`config.mk`:
```
export PLATFORM = asap7
export DESIGN_NAME = dac_wave_sequencer
export DESIGN_NICKNAME = d
export VERILOG_FILES = /design/src/rtl/dac_wave_sequencer.sv
export SDC_FILE = /design/constraint.sdc
export NUM_CORES = 1
export LEC_CHECK = 0
export BUFFER_PORTS_ARGS = -buffer_cell BUFx4_ASAP7_75t_R
export CAP_MARGIN = 20
export CORE_ASPECT_RATIO = 0.9
export CORE_MARGIN = 1
export CORE_UTILIZATION = 59
export CORNER = TC
export DETAILED_ROUTE_END_ITERATION = 8
export PLACE_DENSITY_LB_ADDON = 0.25
export SLEW_MARGIN = 20
export SYNTH_ARGS = -nofsm -noshare
export SYNTH_HDL_FRONTEND = slang
export SYNTH_SLANG_ARGS = --single-unit
```
`constraint.sdc`:
```
# times in ps, capacitances in fF
create_clock -name clk_10MHz -period 320 [get_ports clk_10MHz]
set_input_delay 64 -clock clk_10MHz [delete_from_list [all_inputs] [get_ports clk_10MHz]]
set_output_delay 64 -clock clk_10MHz [all_outputs]
set_load 1 [all_outputs]
```
`src/rtl/dac_wave_sequencer.sv`:
```
`default_nettype none
// ============================================================================
// dac_wave_sequencer
//   Picks a waveform from the panel switches, emits one 8-bit sample per
//   sample tick and hands each {CTRL_BYTE, sample} frame to the SPI shifter.
// Revision: 1.0
// ============================================================================
module dac_wave_sequencer #(
  parameter int         SAMPLE_DIV  = 100,
  parameter logic [7:0] CONST_LEVEL = 8'd128,
  parameter logic [7:0] CTRL_BYTE   = 8'h00
) (
  input  logic        clk_10MHz,
  input  logic        reset,
  input  logic        sw_voltage,
  input  logic        sw_sawtooth,
  input  logic        sw_triangle,
  input  logic        tx_ready,
  output logic        tx_start,
  output logic [15:0] tx_frame,
  output logic [7:0]  sample,
  output logic [1:0]  mode,
  output logic        overrun
);

  localparam int         c_CNT_W     = $clog2(SAMPLE_DIV);
  localparam logic [1:0] c_MODE_ZERO = 2'd0;
  localparam logic [1:0] c_MODE_CONST = 2'd1;
  localparam logic [1:0] c_MODE_SAW  = 2'd2;
  localparam logic [1:0] c_MODE_TRI  = 2'd3;

  typedef enum logic [1:0] {
    ST_IDLE = 2'd0,
    ST_LOAD = 2'd1,
    ST_REQ  = 2'd2,
    ST_WAIT = 2'd3
  } state_t;

  // Switch synchronizers: {voltage, sawtooth, triangle}
  logic [2:0] r_sw_meta;
  logic [2:0] r_sw_sync;

  always_ff @(posedge clk_10MHz or posedge reset) begin
    if (reset) begin
      r_sw_meta <= 3'b000;
      r_sw_sync <= 3'b000;
    end else begin
      r_sw_meta <= {sw_voltage, sw_sawtooth, sw_triangle};
      r_sw_sync <= r_sw_meta;
    end
  end

  logic [1:0] w_mode;

  always_comb begin
    w_mode = c_MODE_ZERO;
    if (r_sw_sync[2])      w_mode = c_MODE_CONST;
    else if (r_sw_sync[1]) w_mode = c_MODE_SAW;
    else if (r_sw_sync[0]) w_mode = c_MODE_TRI;
  end

  // Free-running sample-rate divider
  logic [c_CNT_W-1:0] r_tick_cnt;
  logic               w_tick;

  assign w_tick = (r_tick_cnt == c_CNT_W'(SAMPLE_DIV - 1));

  always_ff @(posedge clk_10MHz or posedge reset) begin
    if (reset) begin
      r_tick_cnt <= '0;
    end else if (w_tick) begin
      r_tick_cnt <= '0;
    end else begin
      r_tick_cnt <= r_tick_cnt + 1'b1;
    end
  end

  // Frame scheduling FSM
  state_t r_state;
  state_t w_state_nxt;
  logic   r_seen_low;
  logic   w_seen_low_nxt;
  logic   w_tx_start;

  always_comb begin
    w_state_nxt    = r_state;
    w_seen_low_nxt = r_seen_low;
    w_tx_start     = 1'b0;
    case (r_state)
      ST_IDLE: begin
        if (w_tick) w_state_nxt = ST_LOAD;
      end
      ST_LOAD: begin
        w_state_nxt = ST_REQ;
      end
      ST_REQ: begin
        if (tx_ready) begin
          w_tx_start     = 1'b1;
          w_seen_low_nxt = 1'b0;
          w_state_nxt    = ST_WAIT;
        end
      end
      ST_WAIT: begin
        // Ready must drop before its return counts as frame completion
        if (!r_seen_low) begin
          if (!tx_ready) w_seen_low_nxt = 1'b1;
        end else if (tx_ready) begin
          w_state_nxt = ST_IDLE;
        end
      end
      default: begin
        w_state_nxt = ST_IDLE;
      end
    endcase
  end

  always_ff @(posedge clk_10MHz or posedge reset) begin
    if (reset) begin
      r_state    <= ST_IDLE;
      r_seen_low <= 1'b0;
    end else begin
      r_state    <= w_state_nxt;
      r_seen_low <= w_seen_low_nxt;
    end
  end

  // Waveform generators; a mode change restarts them from zero
  logic [1:0] r_prev_mode;
  logic [7:0] r_saw;
  logic [7:0] r_tri;
  logic       r_tri_up;
  logic       w_mode_chg;
  logic [7:0] w_saw_cur;
  logic [7:0] w_tri_cur;
  logic       w_tri_up_cur;
  logic [7:0] w_saw_nxt;
  logic [7:0] w_tri_nxt;
  logic       w_tri_up_nxt;
  logic [7:0] w_sample_nxt;

  always_comb begin
    w_mode_chg   = (w_mode != r_prev_mode);
    w_saw_cur    = w_mode_chg ? 8'd0 : r_saw;
    w_tri_cur    = w_mode_chg ? 8'd0 : r_tri;
    w_tri_up_cur = w_mode_chg ? 1'b1 : r_tri_up;
    w_saw_nxt    = w_saw_cur;
    w_tri_nxt    = w_tri_cur;
    w_tri_up_nxt = w_tri_up_cur;
    w_sample_nxt = 8'd0;
    case (w_mode)
      c_MODE_CONST: begin
        w_sample_nxt = CONST_LEVEL;
      end
      c_MODE_SAW: begin
        w_sample_nxt = w_saw_cur;
        w_saw_nxt    = w_saw_cur + 8'd1;
      end
      c_MODE_TRI: begin
        w_sample_nxt = w_tri_cur;
        // Direction flips as a peak is reached so each peak is emitted once
        if (w_tri_up_cur) begin
          w_tri_nxt    = w_tri_cur + 8'd1;
          w_tri_up_nxt = (w_tri_cur != 8'd254);
        end else begin
          w_tri_nxt    = w_tri_cur - 8'd1;
          w_tri_up_nxt = (w_tri_cur == 8'd1);
        end
      end
      default: begin
        w_sample_nxt = 8'd0;
      end
    endcase
  end

  logic [7:0]  r_sample;
  logic [15:0] r_tx_frame;

  always_ff @(posedge clk_10MHz or posedge reset) begin
    if (reset) begin
      r_prev_mode <= c_MODE_ZERO;
      r_saw       <= 8'd0;
      r_tri       <= 8'd0;
      r_tri_up    <= 1'b1;
      r_sample    <= 8'd0;
      r_tx_frame  <= 16'h0000;
    end else if (r_state == ST_LOAD) begin
      r_prev_mode <= w_mode;
      r_saw       <= w_saw_nxt;
      r_tri       <= w_tri_nxt;
      r_tri_up    <= w_tri_up_nxt;
      r_sample    <= w_sample_nxt;
      r_tx_frame  <= {CTRL_BYTE, w_sample_nxt};
    end
  end

  // A tick that finds the FSM busy is dropped and flagged until reset
  logic r_overrun;

  always_ff @(posedge clk_10MHz or posedge reset) begin
    if (reset) begin
      r_overrun <= 1'b0;
    end else if (w_tick && (r_state != ST_IDLE)) begin
      r_overrun <= 1'b1;
    end
  end

  assign tx_start = w_tx_start;
  assign tx_frame = r_tx_frame;
  assign sample   = r_sample;
  assign mode     = w_mode;
  assign overrun  = r_overrun;

endmodule
`default_nettype wire

```
Yosys cells after proc, flatten, opt, wreduce, memory -nomap -nowiden
Index checks and enable logic that the tools add are counted.
- word-level logic and storage cells: 59
- output and inout port bits: 28
- register bits: 44
- input bits: 6
- equal/unequal tests: 14
- reductions and logical operators: 6
- add/sub/neg operators: 4
- mux-type cells: 24
- operators by type and width (cell ; count):
    8-bit two-way mux ; 5
    8-bit case mux with 3 select lines ; 1
    8-bit by 1-bit adder with 8-bit output (second input constant) ; 2
    2-bit two-way mux ; 7
    2-bit equality test (second input constant) ; 4
    8-bit by 1-bit equality test with 1-bit output (second input constant) ; 1
    1-bit two-way mux ; 8
    2-bit != test (second input constant) ; 4
    8-bit != test (second input constant) ; 1
    2-bit case mux with 4 select lines ; 1
    8-bit by 1-bit subtractor with 8-bit output (second input constant) ; 1
    7-bit by 1-bit adder with 7-bit output (second input constant) ; 1
    7-bit equality test (second input constant) ; 1
    7-bit two-way mux ; 1
    2-bit by 1-bit equality test with 1-bit output (second input constant) ; 2
    4-bit AND reduction ; 1
    2-bit nonzero test ; 2
    2-bit logical NOT ; 1
    2-bit != test ; 1
    1-bit case mux with 2 select lines ; 1
    2-bit AND reduction ; 1
    1-bit logical AND ; 1

Depth between registers and ports, before layout
Gate-level depths: netlist of run 1.
- depth after elaboration: 8
- mapped depth: 7
- mapped depth without buffers: 5

Worst setup path after synthesis of run 1
No wires, ideal clock.
- path type: flip-flop to flip-flop
- start: register r_sw_sync[0]
- end: register r_sample[7], in the netlist sample[7]
- setup slack: 35.8 ps
- library setup time: 28.5 ps
- clock period less this slack: 284.2 ps
- arrival: 255.7 ps
- stages on the path, launching flop included: 7
- buffers on the path: 1
- required time: 291.5 ps
- cell sequence: DFFASRHQNx1 -> INVx1 -> AND4x1 -> NOR3x2 -> BUFx3 -> OR4x1 -> AOI22x1
- cells in the longest elaborated chain, start to end: 6
- elaborated cells between the ends (all ways): 10
- those cells by class: 4 x eq/ne; 6 x mux
- ends and longest elaborated chain (element ; line ; RTL):
    start: declaration ; 41 ; logic [2:0] r_sw_sync;
    start signal: assignment ; 49 ; r_sw_sync <= r_sw_meta;
    2-bit two-way mux (*) ; 59 ; else if (r_sw_sync[0]) w_mode = c_MODE_TRI;
    2-bit two-way mux (*) ; 58 ; else if (r_sw_sync[1]) w_mode = c_MODE_SAW;
    2-bit two-way mux (*) ; 57 ; if (r_sw_sync[2]) w_mode = c_MODE_CONST;
    2-bit != test ; 142 ; w_mode_chg = (w_mode != r_prev_mode);
    8-bit two-way mux, on equally long branches ; 144, 143 ;
    8-bit case mux with 3 select lines (*) ; 150 ; case (w_mode)
    end signal: assignment ; 191 ; r_sample <= w_sample_nxt;
    end: declaration ; 175 ; logic [7:0] r_sample;
Mark *: on every way between the ends. The rest lies on a longest branch, timed or not.
A chain may end at the register's enable or synchronous reset.

Worst setup path after layout of run 1
- start: register r_state[1]
- end: output tx_start
- cells in the longest elaborated chain, start to end: 2
- ends and longest elaborated chain (element ; line ; RTL):
    start: declaration ; 79 ; state_t r_state;
    start signal: assignment ; 122 ; r_state <= w_state_nxt;
    2-bit equality test ; 89 ; case (r_state)
    1-bit two-way mux ; 89 ;
    end: declaration ; 19 ; output logic tx_start,
Every way passes these cells.

==> results.cfg, run 1 <==
[place]
hpwlAfterDp_um = 498.3
place_area_um2 = 42.53
place_congestion = 0.5696
portBuffers = 25

[timing]
skew_ps = 6.252
rsz0062_at_grt = false
slew-limit-headroom_pct = 75.49
final-setup-viol-count = 0
hold_viol_final = 0
worstMarginPinSlew_ps = 78.43
tns_ps = 0
drv_slew = 0
period_share_pct = 96.07
layout_min_cycle_time_ps = 307.4
max_freq_ghz = 3.253

[power]
ir_drop_v = 0.001400
swShare_pct = 31.92
clkPwrFrac_pct = 43.5
powerDensity_nw_per_um2 = 4777
pwr-share-comb_pct = 8.7
power.switching_uw = 66.05
p_int_uw = 140.8
p_leak_uw = 0.03606
power.share.sequential_pct = 47.8

[critical_path]
max_stage_delay_ps = 81
critPathMaxFanout = 9
r2r_start = r_prev_mode[1]
crit_chain = BUFx3 -> INVx1 -> AND3x1 -> BUFx4
r2r_cells = 5
crit_slowest_cell = DFFASRHQNx1
required_ps = 256
cp_top_family = flip-flops
worstSetupPathType = reg2out
cp.buffers_inverters = 3
reg2reg_setup_slack_ps = 20
endpoint_kind = output pin
r2r_end = r_tri_up
cp.arrival_ps = 243
startpoint_type = flop

[clock_network]
tritoncts = done
cts_buffer_depth = 2
numCtsBuffers = 5
clk_latency_ps = 56
ctsResizeCount = 0
cts-root-buf = BUFx2
htreeDepth = 2
postCtsSetupRepairBufs = 0
clk_pin_slew_ps = 37
hold_buffers = 0
cts_sinks = 44

[routing]
via_count = 2730
firstDrtPassIters = 3
vias_per_cell = 7.000
drtIter0Drc = 68
drc = 0
wire_per_inst_um = 1.733
ant_nets = 0
routed_wirelength_um = 676

[cells_and_area]
drive_gt1_share_pct = 24.40
fillers = 324
ff_latch_area_um2 = 16.68
final_area_um2 = 43.32
nets = 341
multi_input_area_um2 = 16.88
n_antenna_cell = 0
syn_to_final_growth_pct = 15.16
postLayoutCoreUtil_pct = 70.99

[worst_hold_path]
hold_depth = 1
hold_class = in2reg
min_to = r_sw_meta[1]
min_from = sw_sawtooth

[global_routing]
grt_max_degree = 45
track_usage_pct = 8.807
grt_pass1_vias = 2447
grt_pass1_wl_um = 1137
grt_overflow_total = 0

[yosys]
synth.area.top_cells = DFFASRHQNx1, AO21x1, BUFx2
synth_cells = 272
synth_top_area_share_pct = 44.34
yosys.area.top_type = DFFASRHQNx1
netlist_area_um2 = 37.62
yosysWarnings = 1
synthDistinctLibCells = 35
synthArstFlopShare_pct = 100.0
syn_area_per_cell_um2 = 0.1383
synthFlopType = DFFASRHQNx1
ys_seq_area_share_pct = 44.34
synth_seq_cells = 44

[floorplanning]
pin_count = 34
die_h_um = 9.574
coreArea_um2 = 61.02
dieArea_um2 = 99.72
die_w_um = 10.42
placementRows = 27
start_util_pct = 61.65

[job]
drv_cap = 0

[outcome]
status = finished clean
state kept, by name (all words and copies together) (netlist names):
register     count
r_tick_cnt       7
r_tri_up         1
r_saw            8
r_seen_low       1
r_sw_meta        3
overrun          1
r_prev_mode      2
sample           8
r_state          2
r_tri            8
r_sw_sync        3
metrics by stage:
| step | hold slack (ps) | total power, uW | setup WS, ps | std cells |
|---|---|---|---|---|
| 3_5_place_dp | 47.54 | 120.2 | 22.67 | 382 |
| 6_report | 9.731 | 206.9 | 12.58 | 390 |
| 4_1_cts | 7.723 | 207.6 | 11.86 | 390 |
| 5_1_grt | 4.845 | 213.3 | 1.339 | 390 |
| 2_1_floorplan | 46.63 | 117.7 | 35.79 | 322 |
| 3_3_place_gp | 47.28 | 120.1 | 27.65 | 382 |
synth_stat cells (3+ instances only):
| cell | instances |
|---|---|
| AND4x1 | 9 |
| OAI22x1 | 3 |
| XOR2x2 | 3 |
| AND2x2 | 3 |
| AND5x1 | 4 |
| AO32x1 | 3 |
| NAND2x1 | 8 |
| NOR2x1 | 11 |
| OR3x1 | 11 |
| XNOR2x2 | 7 |
| OA211x2 | 4 |
| BUFx6f | 3 |
| OA21x2 | 13 |
| AOI21x1 | 6 |
| BUFx2 | 26 |
| INVx1 | 34 |
| OAI21x1 | 8 |
| AO21x1 | 28 |
| AND3x1 | 17 |
| OR4x1 | 11 |
| DFFASRHQNx1 | 44 |
| OR2x2 | 3 |
how the worst max path moves through the flow:
stage | from | endpoint | slack, ps | depth (start not counted)
finish | r_state[1] | tx_start | 13 | 4
global route | r_state[1] | tx_start | 1 | 4
CTS | r_state[1] | tx_start | 12 | 4
detailed placement | r_prev_mode[1] | r_tri_up | 23 | 5
global placement | r_prev_mode[1] | r_tri_up | 28 | 5
floorplan | r_sw_sync[0] | sample[7] | 36 | 6
power by group through the flow:
stage / logic, uW / registers, uW / clock network, uW
final: 17.9 / 98.9 / 90.1
after global routing: 19.2 / 98.9 / 95.2
after CTS: 17.6 / 98.9 / 91.1
after detailed placement: 17.5 / 103 / 0
after global placement: 17.5 / 103 / 0
after floorplan: 15.5 / 102 / 0
routing by layer:
layer	track usage [%]	wire (um)
M2	20.14	248
M3	17.85	329
M4	2.790	83
M5	2.136	15
M6	0	0
M7	0	0
layout by cell type, fill, tap and decap left out, drive strengths merged:
cell type  count
NOR3           2
NAND2          8
OR4           11
INV           36
AOI211         1
AND4           9
AO33           1
DFFASRHQN     44
OR2            3
BUF           43
OA211          4
NOR2          11
AOI22          1
AND2           3
XOR2           3
AND3          17
NAND3          1
OA21          13
AO21          28
OR3           12
AO221          1
XNOR2          7
TIEHI         44
TIELO          8
AND5           4
AO32           3
OAI21          8
OA22           1
OAI22          3
AOI21          6
layout make-up:
type                            instances  share of cell area, %
Tap cell                               54                  3.635
Timing Repair Buffer                   36                  8.246
Sequential cell                        44                  38.51
Inverter                               35                  3.568
Multi-Input combinational cell        161                  38.98
Clock inverter                          1                 0.1683
Clock buffer                            7                  1.649
Tie cell                               52                  5.251
logic make-up (layout without fill, tap and decap cells):
kind of cell              Yosys count  count (layout)  synth area share (%)
AOI/OAI and AO/OA                  70              70                 19.73
DFF                                44              44                 44.34
xor gates and xnor gates           10              10                 4.264
buffers and inverters              65              79                 10.54
other                               2              52                0.2326
and+or+nand+nor                    81              81                 20.89
Note: power is estimated with default switching activity, not from simulation.
==> run 2, diff against run 1 <==
--- a/config.mk
+++ b/config.mk
@@ -9,7 +9,7 @@
 export CAP_MARGIN = 20
 export CORE_ASPECT_RATIO = 0.9
 export CORE_MARGIN = 1
-export CORE_UTILIZATION = 59
+export CORE_UTILIZATION = 45
 export CORNER = TC
 export DETAILED_ROUTE_END_ITERATION = 8
 export PLACE_DENSITY_LB_ADDON = 0.25
==> results.cfg, run 2 (synthesized netlist as in run 1, its figures left out) <==
[floorplanning]
placementRows = 31
die_h_um = 10.67
coreArea_um2 = 80.00
pin_count = 34
start_util_pct = 47.02
die_w_um = 11.64
dieArea_um2 = 124.2

[critical_path]
cp.arrival_ps = 348
startpoint_type = flop
worstSetupPathType = reg2reg
reg2reg_setup_slack_ps = 12
r2r_start = r_sw_sync[2]
endpoint_kind = flop
r2r_cells = 5
critPathMaxFanout = 14
required_ps = 360
r2r_end = r_saw[7]

[cells_and_area]
n_antenna_cell = 0
drive_gt1_share_pct = 24.18
syn_to_final_growth_pct = 15.74
final_area_um2 = 43.54
multi_input_area_um2 = 16.88
mostFrequentLayoutCells = DFFASRHQNx1, TIEHIx1, INVx1
ff_latch_area_um2 = 16.68
fillers = 436
nets = 341

[global_routing]
track_usage_pct = 7.115
grt_pass1_wl_um = 1141
grt_pass1_vias = 2316
grt_max_degree = 45
grt_overflow_total = 0

[power]
powerDensity_nw_per_um2 = 4659
p_leak_uw = 0.03630
ir_drop_v = 0.001246

[job]
drv_cap = 0

[timing]
worstMarginPinSlew_ps = 77.45
tns_ps = 0
final-setup-viol-count = 0
max_freq_ghz = 3.245
drv_slew = 0
period_share_pct = 96.29
layout_min_cycle_time_ps = 308.1
slew-limit-headroom_pct = 75.80
rsz0062_at_grt = false
hold_viol_final = 0
skew_ps = 5.013

[clock_network]
hold_buffers = 0
htreeDepth = 2
tritoncts = done
cts_buffer_depth = 2
clk_latency_ps = 54
clk_pin_slew_ps = 37
numCtsBuffers = 5
cts_sinks = 44
cts-root-buf = BUFx2

[place]
place_congestion = 0.5679
place_area_um2 = 42.73
portBuffers = 25
hpwlAfterDp_um = 520.4

[routing]
vias_per_cell = 6.715
wire_per_inst_um = 1.758
drtIter0Drc = 109
ant_nets = 0
via_count = 2666
drc = 0
firstDrtPassIters = 2
routed_wirelength_um = 698

[outcome]
status = finished clean

[worst_hold_path]
hold_depth = 1
hold_class = in2reg
min_from = sw_voltage
min_to = r_sw_meta[2]
==> run 2: cell types whose count changed in the layout (fill, tap and decap cells not counted), sizes merged <==
cell  delta
INV      -1
==> run 2: how the worst max path moves through the flow <==
stage / startpoint / to / slack (ps) / cells past startpoint
global placement: r_prev_mode[1] / r_tri_up / 26 / 5
floorplan: r_sw_sync[0] / sample[7] / 36 / 6
finish: r_sw_sync[2] / r_saw[7] / 12 / 5
CTS: r_state[1] / tx_start / 11 / 4
global route: r_sw_sync[1] / mode[1] / 6 / 3
detailed placement: r_sw_sync[1] / r_tri_up / 21 / 5
==> run 2: what timing repair did <==
action                                 in CTS  in global routing
setup buffers                               0                  1
endpoints found under the hold margin       0                  0
setup endpoints to repair                   0                  1
resized for setup                           0                  0
==> run 2: cell type report <==
class	count	share of cell area, %
multi-input combinational	161	38.78
sequential	44	38.31
timing repair buffer	36	8.339
tie	52	5.224
tap	62	4.153
inverter	35	3.550
clock buffer	7	1.641
==> run 2: per-stage QoR <==
stage / hold slack, ps / power (uW) / setup WS, ps / utilization (%) / cells
2_1_floorplan: 46.63 / 117.7 / 35.79 / - / 322
3_3_place_gp: 47.38 / 119.9 / 25.94 / 53.42 / 389
3_5_place_dp: 47.99 / 120.0 / 20.84 / 53.42 / 389
4_1_cts: 8.997 / 204.2 / 10.53 / 54.31 / 396
5_1_grt: 5.178 / 211.2 / 5.507 / 54.42 / 397
6_report: 10.62 / 202.8 / 11.88 / 54.42 / 397
==> run 2: report_power, final <==
part / internal, uW / leakage (uW) / total [uW] / switching [uW]
clock: 36.9 / 0.000819 / 86.3 / 49.4
sequential: 97.9 / 0.00669 / 99.3 / 1.44
combinational: 4.72 / 0.0288 / 17.3 / 12.5
==> run 2: metal layers <==
metal	wire, um	track usage, %
M2	287	18.07
M3	331	13.19
M4	63	1.997
M5	16	1.643
M6	0	0
M7	0	0
==> run 2: worst max-delay path, stage by stage (launching register included) <==
cell	delay, ps
DFFASRHQNx1	91
INVx1	35
AND3x1	45
OR3x2	44
AND5x1	49
XNOR2x2	25
